[config.mk]
export PLATFORM = ihp-sg13g2
export DESIGN_NAME = call_ret_seq
export DESIGN_NICKNAME = d
export VERILOG_FILES = /design/src/rtl/call_ret_seq_pkg.sv /design/src/rtl/call_ret_seq_stack_addr_unit.sv /design/src/rtl/call_ret_seq.sv
export SDC_FILE = /design/constraint.sdc
export NUM_CORES = 1
export LEC_CHECK = 0
export ABC_AREA = 1
export BUFFER_PORTS_ARGS = -buffer_cell sg13g2_buf_2
export CORE_ASPECT_RATIO = 1.5
export CORE_MARGIN = 25
export CORE_UTILIZATION = 50
export CTS_CLUSTER_DIAMETER = 200
export DETAILED_ROUTE_END_ITERATION = 7
export PLACE_DENSITY = 0.85
export RECOVER_POWER = 25
export SYNTH_ARGS = -nofsm -noshare
export SYNTH_HDL_FRONTEND = slang
export SYNTH_SLANG_ARGS = --single-unit
[constraint.sdc]
create_clock -name clk -period 5.46 [get_ports clk]
set_input_delay 0.273 -clock clk [delete_from_list [all_inputs] [get_ports clk]]
set_output_delay 0.273 -clock clk [all_outputs]
set_load 0.05 [all_outputs]
[src/rtl/call_ret_seq_pkg.sv]
// ============================================================================
// Module   : call_ret_seq_pkg
// Purpose  : Shared processor definitions: opcodes, sequencer states and
//            request kinds used by the CALL/RET/INT/RTI stack sequencer.
// Revision : 1.0
// ============================================================================
`default_nettype none

package call_ret_seq_pkg;

    localparam logic [5:0] OP_CALL = 6'h30;
    localparam logic [5:0] OP_RET  = 6'h31;
    localparam logic [5:0] OP_INT  = 6'h32;
    localparam logic [5:0] OP_RTI  = 6'h33;

    typedef enum logic [3:0] {
        IDLE     = 4'd0,
        PUSH_HI  = 4'd1,
        PUSH_LO  = 4'd2,
        PUSH_FLG = 4'd3,
        POP_FLG  = 4'd4,
        POP_LO   = 4'd5,
        POP_HI   = 4'd6,
        VEC_LO   = 4'd7,
        VEC_HI   = 4'd8,
        DONE     = 4'd9
    } state_t;

    typedef enum logic [1:0] {
        KIND_CALL = 2'd0,
        KIND_RET  = 2'd1,
        KIND_INT  = 2'd2,
        KIND_RTI  = 2'd3
    } req_kind_t;

    // CALL and INT save the return PC and jump to a fresh target
    function automatic logic kind_pushes(input req_kind_t k);
        return (k == KIND_CALL) || (k == KIND_INT);
    endfunction

endpackage

`default_nettype wire

[src/rtl/call_ret_seq_stack_addr_unit.sv]
// ============================================================================
// Module   : stack_addr_unit
// Purpose  : Stack pointer register with +/-1 update and stack address select
//            (pushes address SP, pops address SP+1).
// Revision : 1.0
// ============================================================================
`default_nettype none

module stack_addr_unit #(
    parameter logic [31:0] RST_SP = 32'h000F_FFFF
) (
    input  logic        clk,
    input  logic        rst_n,
    input  logic        dec,
    input  logic        inc,
    input  logic        pop_sel,
    output logic [31:0] sp,
    output logic [31:0] addr
);

    logic [31:0] r_sp;

    always_ff @(posedge clk or negedge rst_n) begin
        if (!rst_n) begin
            r_sp <= RST_SP;
        end else if (dec) begin
            r_sp <= r_sp - 32'd1;
        end else if (inc) begin
            r_sp <= r_sp + 32'd1;
        end
    end

    assign sp   = r_sp;
    assign addr = pop_sel ? (r_sp + 32'd1) : r_sp;

endmodule

`default_nettype wire

[src/rtl/call_ret_seq.sv]
// ============================================================================
// Module   : call_ret_seq
// Purpose  : Multi-cycle sequencer for CALL/RET/INT/RTI stack traffic,
//            stalling the pipeline until the PC load in DONE.
// Revision : 1.0
// ============================================================================
`default_nettype none

module call_ret_seq
    import call_ret_seq_pkg::*;
#(
    parameter logic [31:0] RST_SP       = 32'h000F_FFFF,
    parameter logic [31:0] INT_VEC_ADDR = 32'h0000_0000
) (
    input  logic        clk,
    input  logic        rst_n,
    input  logic        call_req,
    input  logic        ret_req,
    input  logic        int_req,
    input  logic        rti_req,
    input  logic [31:0] pc_in,
    input  logic [31:0] target_in,
    input  logic [2:0]  flags_in,
    input  logic [15:0] mem_rdata,
    input  logic        mem_ready,
    output logic [31:0] mem_addr,
    output logic [15:0] mem_wdata,
    output logic        mem_read,
    output logic        mem_write,
    output logic [31:0] sp_out,
    output logic [31:0] pc_out,
    output logic        pc_we,
    output logic [2:0]  flags_out,
    output logic        flags_we,
    output logic        stall
);

    state_t      r_state;
    state_t      w_next;
    req_kind_t   r_kind;
    req_kind_t   w_kind;
    logic        w_accept;
    logic [31:0] r_pc;
    logic [31:0] r_target;
    logic [2:0]  r_flags;
    logic        w_sp_dec;
    logic        w_sp_inc;
    logic        w_pop_sel;
    logic [31:0] w_stack_addr;

    stack_addr_unit #(
        .RST_SP (RST_SP)
    ) u_stack (
        .clk     (clk),
        .rst_n   (rst_n),
        .dec     (w_sp_dec),
        .inc     (w_sp_inc),
        .pop_sel (w_pop_sel),
        .sp      (sp_out),
        .addr    (w_stack_addr)
    );

    always_comb begin
        w_accept = int_req | call_req | rti_req | ret_req;
        if (int_req) begin
            w_kind = KIND_INT;
        end else if (call_req) begin
            w_kind = KIND_CALL;
        end else if (rti_req) begin
            w_kind = KIND_RTI;
        end else begin
            w_kind = KIND_RET;
        end
    end

    always_ff @(posedge clk or negedge rst_n) begin
        if (!rst_n) begin
            r_state <= IDLE;
        end else begin
            r_state <= w_next;
        end
    end

    // Target doubles as the vector holder; PC doubles as the popped return PC
    always_ff @(posedge clk or negedge rst_n) begin
        if (!rst_n) begin
            r_kind   <= KIND_CALL;
            r_pc     <= 32'd0;
            r_target <= 32'd0;
            r_flags  <= 3'd0;
        end else begin
            case (r_state)
                IDLE: begin
                    if (w_accept) begin
                        r_kind   <= w_kind;
                        r_pc     <= pc_in;
                        r_target <= target_in;
                        r_flags  <= flags_in;
                    end
                end
                POP_FLG: if (mem_ready) r_flags         <= mem_rdata[2:0];
                POP_LO:  if (mem_ready) r_pc[15:0]      <= mem_rdata;
                POP_HI:  if (mem_ready) r_pc[31:16]     <= mem_rdata;
                VEC_LO:  if (mem_ready) r_target[15:0]  <= mem_rdata;
                VEC_HI:  if (mem_ready) r_target[31:16] <= mem_rdata;
                default: ;
            endcase
        end
    end

    always_comb begin
        w_next    = r_state;
        mem_addr  = 32'd0;
        mem_wdata = 16'd0;
        mem_read  = 1'b0;
        mem_write = 1'b0;
        pc_out    = 32'd0;
        pc_we     = 1'b0;
        flags_out = 3'd0;
        flags_we  = 1'b0;
        stall     = 1'b1;
        w_sp_dec  = 1'b0;
        w_sp_inc  = 1'b0;
        w_pop_sel = 1'b0;
        case (r_state)
            IDLE: begin
                // Requests may be held high during reset; keep stall quiet then
                stall = w_accept & rst_n;
                if (w_accept) begin
                    if (kind_pushes(w_kind)) begin
                        w_next = PUSH_HI;
                    end else if (w_kind == KIND_RTI) begin
                        w_next = POP_FLG;
                    end else begin
                        w_next = POP_LO;
                    end
                end
            end
            PUSH_HI: begin
                mem_write = 1'b1;
                mem_addr  = w_stack_addr;
                mem_wdata = r_pc[31:16];
                w_sp_dec  = mem_ready;
                if (mem_ready) w_next = PUSH_LO;
            end
            PUSH_LO: begin
                mem_write = 1'b1;
                mem_addr  = w_stack_addr;
                mem_wdata = r_pc[15:0];
                w_sp_dec  = mem_ready;
                if (mem_ready) w_next = (r_kind == KIND_INT) ? PUSH_FLG : DONE;
            end
            PUSH_FLG: begin
                mem_write = 1'b1;
                mem_addr  = w_stack_addr;
                mem_wdata = {13'd0, r_flags};
                w_sp_dec  = mem_ready;
                if (mem_ready) w_next = VEC_LO;
            end
            VEC_LO: begin
                mem_read = 1'b1;
                mem_addr = INT_VEC_ADDR;
                if (mem_ready) w_next = VEC_HI;
            end
            VEC_HI: begin
                mem_read = 1'b1;
                mem_addr = INT_VEC_ADDR + 32'd1;
                if (mem_ready) w_next = DONE;
            end
            POP_FLG: begin
                mem_read  = 1'b1;
                w_pop_sel = 1'b1;
                mem_addr  = w_stack_addr;
                w_sp_inc  = mem_ready;
                if (mem_ready) w_next = POP_LO;
            end
            POP_LO: begin
                mem_read  = 1'b1;
                w_pop_sel = 1'b1;
                mem_addr  = w_stack_addr;
                w_sp_inc  = mem_ready;
                if (mem_ready) w_next = POP_HI;
            end
            POP_HI: begin
                mem_read  = 1'b1;
                w_pop_sel = 1'b1;
                mem_addr  = w_stack_addr;
                w_sp_inc  = mem_ready;
                if (mem_ready) w_next = DONE;
            end
            DONE: begin
                pc_we  = 1'b1;
                pc_out = kind_pushes(r_kind) ? r_target : r_pc;
                if (r_kind == KIND_RTI) begin
                    flags_we  = 1'b1;
                    flags_out = r_flags;
                end
                w_next = IDLE;
            end
            default: begin
                stall  = 1'b0;
                w_next = IDLE;
            end
        endcase
    end

endmodule

`default_nettype wire

==> results.md, run 1 <==
- The run finished, with violations left.
- The checks that failed: max-fanout violations.
- The count of buffering cells on the critical path with inverters included is 1.
- The synthesized netlist contains 29 unique library cells.
- After synthesis, the largest family of logic cells by area is simple AND/OR/NAND/NOR gates.
- The number of tap instances is 0.
- The post-detailed-placement half-perimeter wirelength is 30900 µm.
- From left edge to right edge, the die measures 184 µm.
- The share of power burned in the clock network is 14.7%.
- The via count of the first global-routing pass was 7674.
- The buffer cell driving the clock tree root is sg13g2_buf_8.
- For the pin with the worst max-slew slack, the measured transition is between 0.3 and 0.4 ns.
- The depth of the worst register-to-register path is 16.
- The worst hold path was traced through 3 stages.
- After detailed placement, the design holds a cell count of 1328.
- The area of the core region is around 0.026 mm².
- The mapped netlist covers around 0.014 mm².
- The largest fanout of any net on the critical path is 7.
- The number of nets produced by synthesis is between 1k and 1.5k.
- The most area-hungry cell type in the Yosys netlist is sg13g2_dfrbpq_1.
- Of the available clock period, the critical path in the final layout requires 68.4%.
- The internal power is 2.60 mW.
- The slack of the worst reg-to-reg path is 2.33 ns.
- The floorplan die height is 251 µm.
- At the worst endpoint, the arrival time is 3.46 ns.
- Setup repair after global routing left no endpoint under its margin.
- The wire length of the first global-routing pass is about 54000 µm.
- The clock tree from TritonCTS is done.
- The count of H-tree levels built during CTS is 4.
- The headroom to the max-slew limit is 85.1%.
- The leading cell type in the layout, fill and taps excluded is sg13g2_buf_2.
- The iteration count of the initial detailed-routing pass is 5.
- The number of clock buffers added by TritonCTS is 17.
- The detailed-route wire length per cell is 27.4 µm.
- Across every metal layer, demand over resource in global routing totals roughly a tenth.
- For this run, the slowest stage of the critical path takes 0.34 ns.
- The cell with the largest stage delay on the worst path is sg13g2_nand4_1.
- The finished layout holds 1352 standard cells, fillers aside.
- Summing the areas of all xor and xnor instances in the mapped netlist gives 2.36% of the synthesized area.
- The core occupancy in the finished layout is between 60% and 70%.
- The net switching component of the power is 1.99 mW.
- The detail route stage leaves a number of antenna-violating nets equal to 0.
- The power per cell area is 286 mW/mm².
- The initial antenna violation count is 0.
- The later pin in the worst-skew pair is clocked with a latency of 0.30 ns.
- Port buffering added 209 buffers.
- The aggregate global routing overflow is 0.
- The number of clock sinks is 105.
- Fill cells in the final layout number 1445.
- The synthesized design devotes to its leading area cell type 38.0% of total area.
- The critical path is of the reg2out type.
- Once routing completed, OpenROAD measured the worst setup slack at 1.73 ns.
- The endpoint of the worst hold-timing path is r_kind[1].
- The maximum clock skew at final layout is 0.00442 ns.
- The instance area after placement is 0.0152 mm².
- In this run the most critical hold path is launched from int_req.
- Power comes to 4.59 mW.
- Dividing the detail-routed via count by the number of cells gives ~6.2.
- STA classifies the critical path endpoint as an output port.
- Counting flops and latches in the post-synthesis netlist gives around 110.
- After clock tree synthesis, the setup repair step added 0 buffers.
- In the routed design, unresolved DRC markers number 0.
- The multi-input combinational cells in the finished layout cover a total of 0.00678 mm².
- The final-layout setup total negative slack is 0 ns.
- In the layout the commonest cells are sg13g2_buf_2, sg13g2_nand2_1, sg13g2_o21ai_1, sg13g2_nor2_1, sg13g2_inv_1.
- The worst register-to-register path begins at u_stack.sp[1].
- The static leakage is 729 nW.
- The number of max-cap violations is 0.
- In the post-synthesis netlist, the biggest area contributors are sg13g2_dfrbpq_1, sg13g2_o21ai_1, sg13g2_nand2_1, sg13g2_nor2_1, sg13g2_a21oi_1.
- The capture instance of the worst register-to-register path is u_stack.sp[28].
- The post-synthesis cell count is 1106.
- Before CTS, the worst setup slack after placement is 2.10 ns.
- Gates resized during post-CTS repair numbered 0.
- At the end of routability-driven placement, the weighted congestion stood at 0.632.
- The worst hold margin is 0.203 ns.
- Registers are responsible for 37.6% of the overall power.
- The floorplan die area is 0.0464 mm².
- The data required time of the critical path is approximately 5.2 ns.
- Walking the worst path, the cells encountered are nor2_2 > nand4_1 > nor3_2 > nand4_1 > nor3_2 > nand4_1 > nor3_2 > nand4_1 > nor3_2 > nand2_2 > nor2_2 > nand2_1 > a21o_1 > o21ai_1 > buf_2.
- Measured against the total synthesized area, the mux share comes to 0%.
- The antenna diode count is 0.
- The maximum clock path buffer count is 2.
- The worst hold path belongs to the class in2reg.
- The compound-gate portion of the synthesized area is 19.9%.
- The proportion of total power due to net switching is 43.3%.
- The minimum clock period after layout is 3.73 ns.
- The final design instance area without fill is 0.0160 mm².
- The final count of negative-setup-slack endpoints is 0.
- The final route contains 8348 vias.
- The simple logic cell fraction of the synthesized area is 27.9%.
- The cell family contributing the most delay on the critical path is simple AND/OR/NAND/NOR gates.
- The floorplan has 52 rows.
- The net count of the finished layout is 1437.
- The number of slew-limit violations in the final report is 0.
- The critical path startpoint category is a flop.
- The max-fanout violation count came to 1.
- The number of hold-repair buffers added at the cts stage is 0.
- For this run, the number of Yosys warnings is 1.
- The synthesized area per cell is 12.2 µm².
- Across the whole layout, storage elements account for just over 0.005 mm².
- Across the VDD grid, the largest voltage drop is 14.0 mV.
- From synthesis to final layout, the design area changed by 18.3%.
- Of the total power, combinational logic draws 47.7%.
- Entering global routing, the biggest net connects 17 pins.
- The iteration-0 DRC count of the detailed router is 624.
- The count of boundary I/O pins is 210.
- For this configuration, the core starts out at a cell density of 51.6%.
- Summing the sequential cell areas from Yosys gives 38.0% of the chip area.
- The number of failing hold endpoints at the final stage is 0.
- Based on the critical path, the design can be clocked at up to around 270 MHz.
- The clock slew seen by the registers of the worst setup and hold paths is 0.03 ns.
- The share of final-layout standard cells stronger than drive strength 1 is 19.4%.
- The routed wire length is between 30000 and 40000 µm.
==> worst max-delay path by stage <==
stage / start / endpoint / slack (ns) / cells after the start
global route: u_stack.sp[0] / mem_addr[29] / 1.40 / 16
floorplan: u_stack.sp[2] / mem_addr[29] / 2.52 / 17
finish: u_stack.sp[1] / mem_addr[27] / 1.73 / 15
detailed placement: u_stack.sp[1] / mem_addr[27] / 2.10 / 15
CTS: u_stack.sp[1] / mem_addr[27] / 1.77 / 15
global placement: u_stack.sp[0] / mem_addr[29] / 2.25 / 16
==> per-layer routing <==
metal,track usage (%),vias to the layer above,wire [µm]
Metal1,-,4129,-
Metal4,0.761,0,2880
Metal3,15.4,372,16000
Metal2,27.2,3847,18100
Metal5,0,-,0
==> final cells by class <==
cell class | count | area share [%]
inverters | 132 | 4.62
repair buffers | 300 | 16.0
clock inverters | 7 | 0.238
clock buffers | 17 | 4.68
multi-input cells | 791 | 42.4
flip-flops and latches | 105 | 32.1
==> logic make-up after synthesis <==
kind of cell | count (synthesis)
compound gates | 292
xor+xnor | 22
buf+inv | 210
flops | 105
simple gates | 477
==> sequential cells by signal (all words and copies together), names as in the netlist <==
signal	count
r_flags	3
r_kind	2
r_pc	32
r_state	4
r_target	32
u_stack.sp	32
==> power groups by stage <==
stage                     clock (mW)  combinational (mW)  sequential [mW]
after global routing           0.713                2.38             1.75
after global placement             0                2.13             1.72
after detailed placement           0                2.16             1.73
after floorplan                    0                1.61             1.70
final                          0.674                2.19             1.73
after CTS                      0.683                2.18             1.72
==> Yosys cell counts (all sizes together) <==
cell type	instances
nor2b	3
nand3b	3
a21oi	113
dfrbpq	105
a221oi	2
inv	132
o21ai	169
nand2b	7
nor2	166
a22oi	3
xor2	2
nand3	44
nand4	11
nand2	220
and2	5
nor3	18
xnor2	20
a21o	5
buf	78
==> worst register-to-register path: stages (launching register included) <==
cell	delay (ns)
sg13g2_dfrbpq_1	0.24
sg13g2_nor2_2	0.12
sg13g2_nand4_1	0.26
sg13g2_nor3_2	0.18
sg13g2_nand4_1	0.24
sg13g2_nor3_2	0.22
sg13g2_nand4_1	0.27
sg13g2_nor3_2	0.25
sg13g2_nand4_1	0.35
sg13g2_nor3_2	0.24
sg13g2_nand2_2	0.12
sg13g2_nor2_2	0.18
sg13g2_nand2_2	0.08
sg13g2_xnor2_1	0.13
sg13g2_nand2_2	0.07
sg13g2_nand2_2	0.04
sg13g2_nand2_1	0.04
(Power assumes the default switching activity.)
==> run 2: changes to the inputs <==
Settings changed: ABC_AREA 1 to 0, PLACE_DENSITY 0.85 to 0.88.
Clock period 5.46 ns to 3.4 ns, I/O delays scaled along.
==> results.md, run 2 <==
- Wires add up to approximately 38000 µm.
- The floorplan die height is approximately 250 µm.
- The floorplan step defined a die boundary enclosing 0.0451 mm².
- Derived from the worst setup path, the maximum achievable clock frequency is 436 MHz.
- The cell with the largest stage delay on the worst path is sg13g2_nand4_1.
- Entering global routing, the biggest net connects 17 pins.
- The port buffer count is 209.
- The count of yosys warnings during synthesis is 1.
- The clock latency at the later pin of the worst-skew pair is approximately 0.30 ns.
- The number of clock sinks is between 100 and 150.
- Each instance of the synthesized netlist takes up on average 14.5 µm².
- The critical path goes through nor4_2 > nand4_1 > nor3_2 > buf_1 > buf_1 > a21oi_1 > o21ai_1 > o21ai_1 > buf_2.
- Using the TritonRoute via totals, the vias-per-cell ratio works out to 6.66.
- The number of failing hold endpoints at the final stage is 0.
- The first detailed-routing pass took 5 iterations.
- The clock tree from TritonCTS is done.
- The count of antenna-violating nets left after detailed routing is 0.
- In the final timing run, aggregate negative setup slack is 0 ns.
- The tree is rooted in a sg13g2_buf_8.
- The instance area after placement is 0.0148 mm².
- The tool flagged a number of max-cap violations equal to 0.
- Tap insertion was completed with 0 tapcells.
- Global routing finished with a remaining overflow of 0.
- STA classifies the critical path endpoint as an output port.
- The count of boundary I/O pins is 210.
- In the post-synthesis netlist, the biggest area contributors are sg13g2_dfrbpq_1, sg13g2_mux2_1, sg13g2_a21oi_1, sg13g2_and2_1, sg13g2_nor2_1.
- The commonest register cell after synthesis is sg13g2_dfrbpq_1.
- After detailed placement, the design holds a cell count of around 1.1k.
- The worst hold-check path type is in2reg.
- Setup repair after global routing left no endpoint under its margin.
- The number of hold-repair buffers added at the cts stage is 0.
- The power per cell area is 458 mW/mm².
- The total vias in the final route is 7554.
- The class of the most critical setup path is reg2out.
- The DRC violations left is 0.
- The initial antenna violation count came to 0.
- By count the netlist is led by sg13g2_a21oi_1, sg13g2_dfrbpq_1, sg13g2_nor2_1.
- After filler insertion, the fill cell instance count of the layout stands at around 1.3k.
- The minimum clock period after layout is 2.29 ns.
- CTS built an H-tree with a depth of 4.
- The final-stage net count is 1220.
- The weighted congestion reported at the end of routability-driven placement is 0.618.
- The post-synthesis cell count is 902.
- The checks that failed: max-fanout violations.
- In this run, post-CTS repair resized a total of 0 instances.
- In this run, distinct cell masters in the synthesized netlist total 32.
- In the finished design, the share of the clock period the worst path needs comes to 67.4%.
- The detailed-route wire length per cell is 33.3 µm.
- The max-fanout violation count is 1.
- Leaving out fill and tap cells, the most frequent cells in the layout are sg13g2_buf_2, sg13g2_a21oi_1, sg13g2_dfrbpq_1, sg13g2_nor2_1, sg13g2_buf_1.
- The total area inside the core boundary comes to 0.0254 mm².
- Detailed placement finished with a half-perimeter wire length of approximately 31000 µm.
- The initial cell density of the core is between 50% and 60%.
- The final count of negative-setup-slack endpoints is 0.
- The most area-hungry cell type in the Yosys netlist is sg13g2_dfrbpq_1.
- The combined area of all synthesized cells is 0.0131 mm².
- The growth of design area from synthesis to finish is 19.6%.
- The endpoint arrival time on the critical path is 2.12 ns.
- The largest fanout of any net on the critical path is 8.
- With fillers left out, the area of the finished cells amounts to 0.0156 mm².
- The run finished, with violations left.
- Measured against its own limit, the worst slew margin works out to about three quarters.
- The number of slew-limit violations in the final report is 0.
- The antenna diode count is 0.
- The measured slew at the worst slew-check pin is 0.614 ns.
- The critical path startpoint category is a flop.
- In this run, the number of DRC markers left after iteration 0 of detailed routing was 627.
- The number of nets produced by synthesis is approximately 990.
- The count of standard-cell rows is 51.
- Sequential elements use about 40% of the synthesized area.
- The number of setup buffers added after CTS is 0.
- The total power consumption of the routed design is 7.15 mW.
- After clock tree synthesis, the clock-pin slew on the worst setup and hold paths is 0.03 ns.
- The CTS buffer count is 17.
- By instance count, the leading cell after synthesis is sg13g2_a21oi_1.
- For this design the static power due to leakage is between 700 and 800 nW.
- The largest single stage delay on the critical path is 0.40 ns.
- Measured along the x axis, the die boundary spans 182 µm.
- The worst vdd rail ir drop is between 8 and 9 mV.
- The maximum clock path buffer count is 2.
- The data required time of the critical path is 3.23 ns.
- The via count of the first global-routing pass is 7208.
- The wire length of the first global-routing pass is roughly 55000 µm.
- The final instance count without filler cells is 1135.
- Of the cells placed in the final design, the portion with a size suffix greater than 1 is 20.6%.
- Between clock sinks in the finished design, the worst skew comes to 0.00368 ns.
- The global-route usage over all layers is approximately 11%.
- Counting flops and latches in the post-synthesis netlist gives 105.
- After synthesis, the largest area contributor takes up 39.4% of total cell area.
- Leaving out fill and tap cells, the most frequent cell in the layout is sg13g2_buf_2.
[run 2: cell count changes in the layout (fill, tap and decap cells not counted), sizes merged, moves of 11 or more]
cell / delta
nand2: -167
o21ai: -103
inv: -86
mux2: +78
nor2: -74
and2: +69
a22oi: +20
a21oi: +19
nand3: -18
xnor2: +11
[run 2: cells by family (layout without fill, tap and decap cells)]
logic type | after synthesis | after routing | share of synthesized area, %
AO/OA/AOI/OAI | 227 | 227 | 16.2
XOR/XNOR | 35 | 35 | 3.89
buffers and inverters | 133 | 366 | 7.71
flip-flops | 105 | 105 | 39.4
multiplexers | 78 | 78 | 10.8
AND/OR/NAND/NOR | 324 | 324 | 22.0
[run 2: path summary, 6_finish.rpt]
check                               startpoint        endpoint  slack, ns  depth (start not counted)
worst max-delay path            u_stack.sp[12]    mem_addr[25]       1.11                          9
worst min-delay path             target_in[17]    r_target[17]       0.09                          3
worst max register to register      r_state[3]     r_target[4]       1.45                          8
worst min register to register    r_target[29]    r_target[29]       0.29                          2
max in group asynchronous                rst_n         r_pc[8]       2.14                          5
min in group asynchronous                rst_n  u_stack.sp[11]       0.17                          1
[run 2: report_power, final]
| group | internal (mW) | switching, mW |
|---|---|---|
| logic | 1.13 | 2.22 |
| registers | 2.39 | 0.323 |
| clock network | 0.711 | 0.375 |
| total | 4.23 | 2.92 |
[run 2: final cells by class]
| class | count | area, µm² | share of cell area [%] |
|---|---|---|---|
| clock buffer | 17 | 749 | 4.80 |
| inverter | 46 | 250 | 1.60 |
| multi-input combinational | 664 | 6910 | 44.3 |
| sequential | 105 | 5140 | 32.9 |
| clock inverter | 7 | 38.1 | 0.244 |
| timing repair buffer | 296 | 2530 | 16.2 |
[run 2: worst max-delay path: cells and delay by family (launching register included)]
kind,cells,cell delay (ns)
simple gates,3,0.82
buf+inv,3,0.52
compound gates,3,0.26
flops,1,0.23
[run 2: layer usage]
metal	up-vias	global-route usage [%]	share of wire, %	wire (µm)
Metal1	3602	-	-	-
Metal3	434	15.6	42	15700
Metal5	-	0	0.019	7
Metal4	8	1.60	10	3800
Metal2	3510	28.6	48	18200
[run 2: through the flow]
stage / util (%) / setup slack [ns] / hold WS (ns)
floorplan: - / 1.59 / 0.263
global placement: 58.5 / 1.49 / 0.277
detailed placement: 58.5 / 1.46 / 0.281
CTS: 61.6 / 1.12 / 0.0679
global route: 61.6 / 0.943 / 0.0663
finish: 61.6 / 1.11 / 0.0864
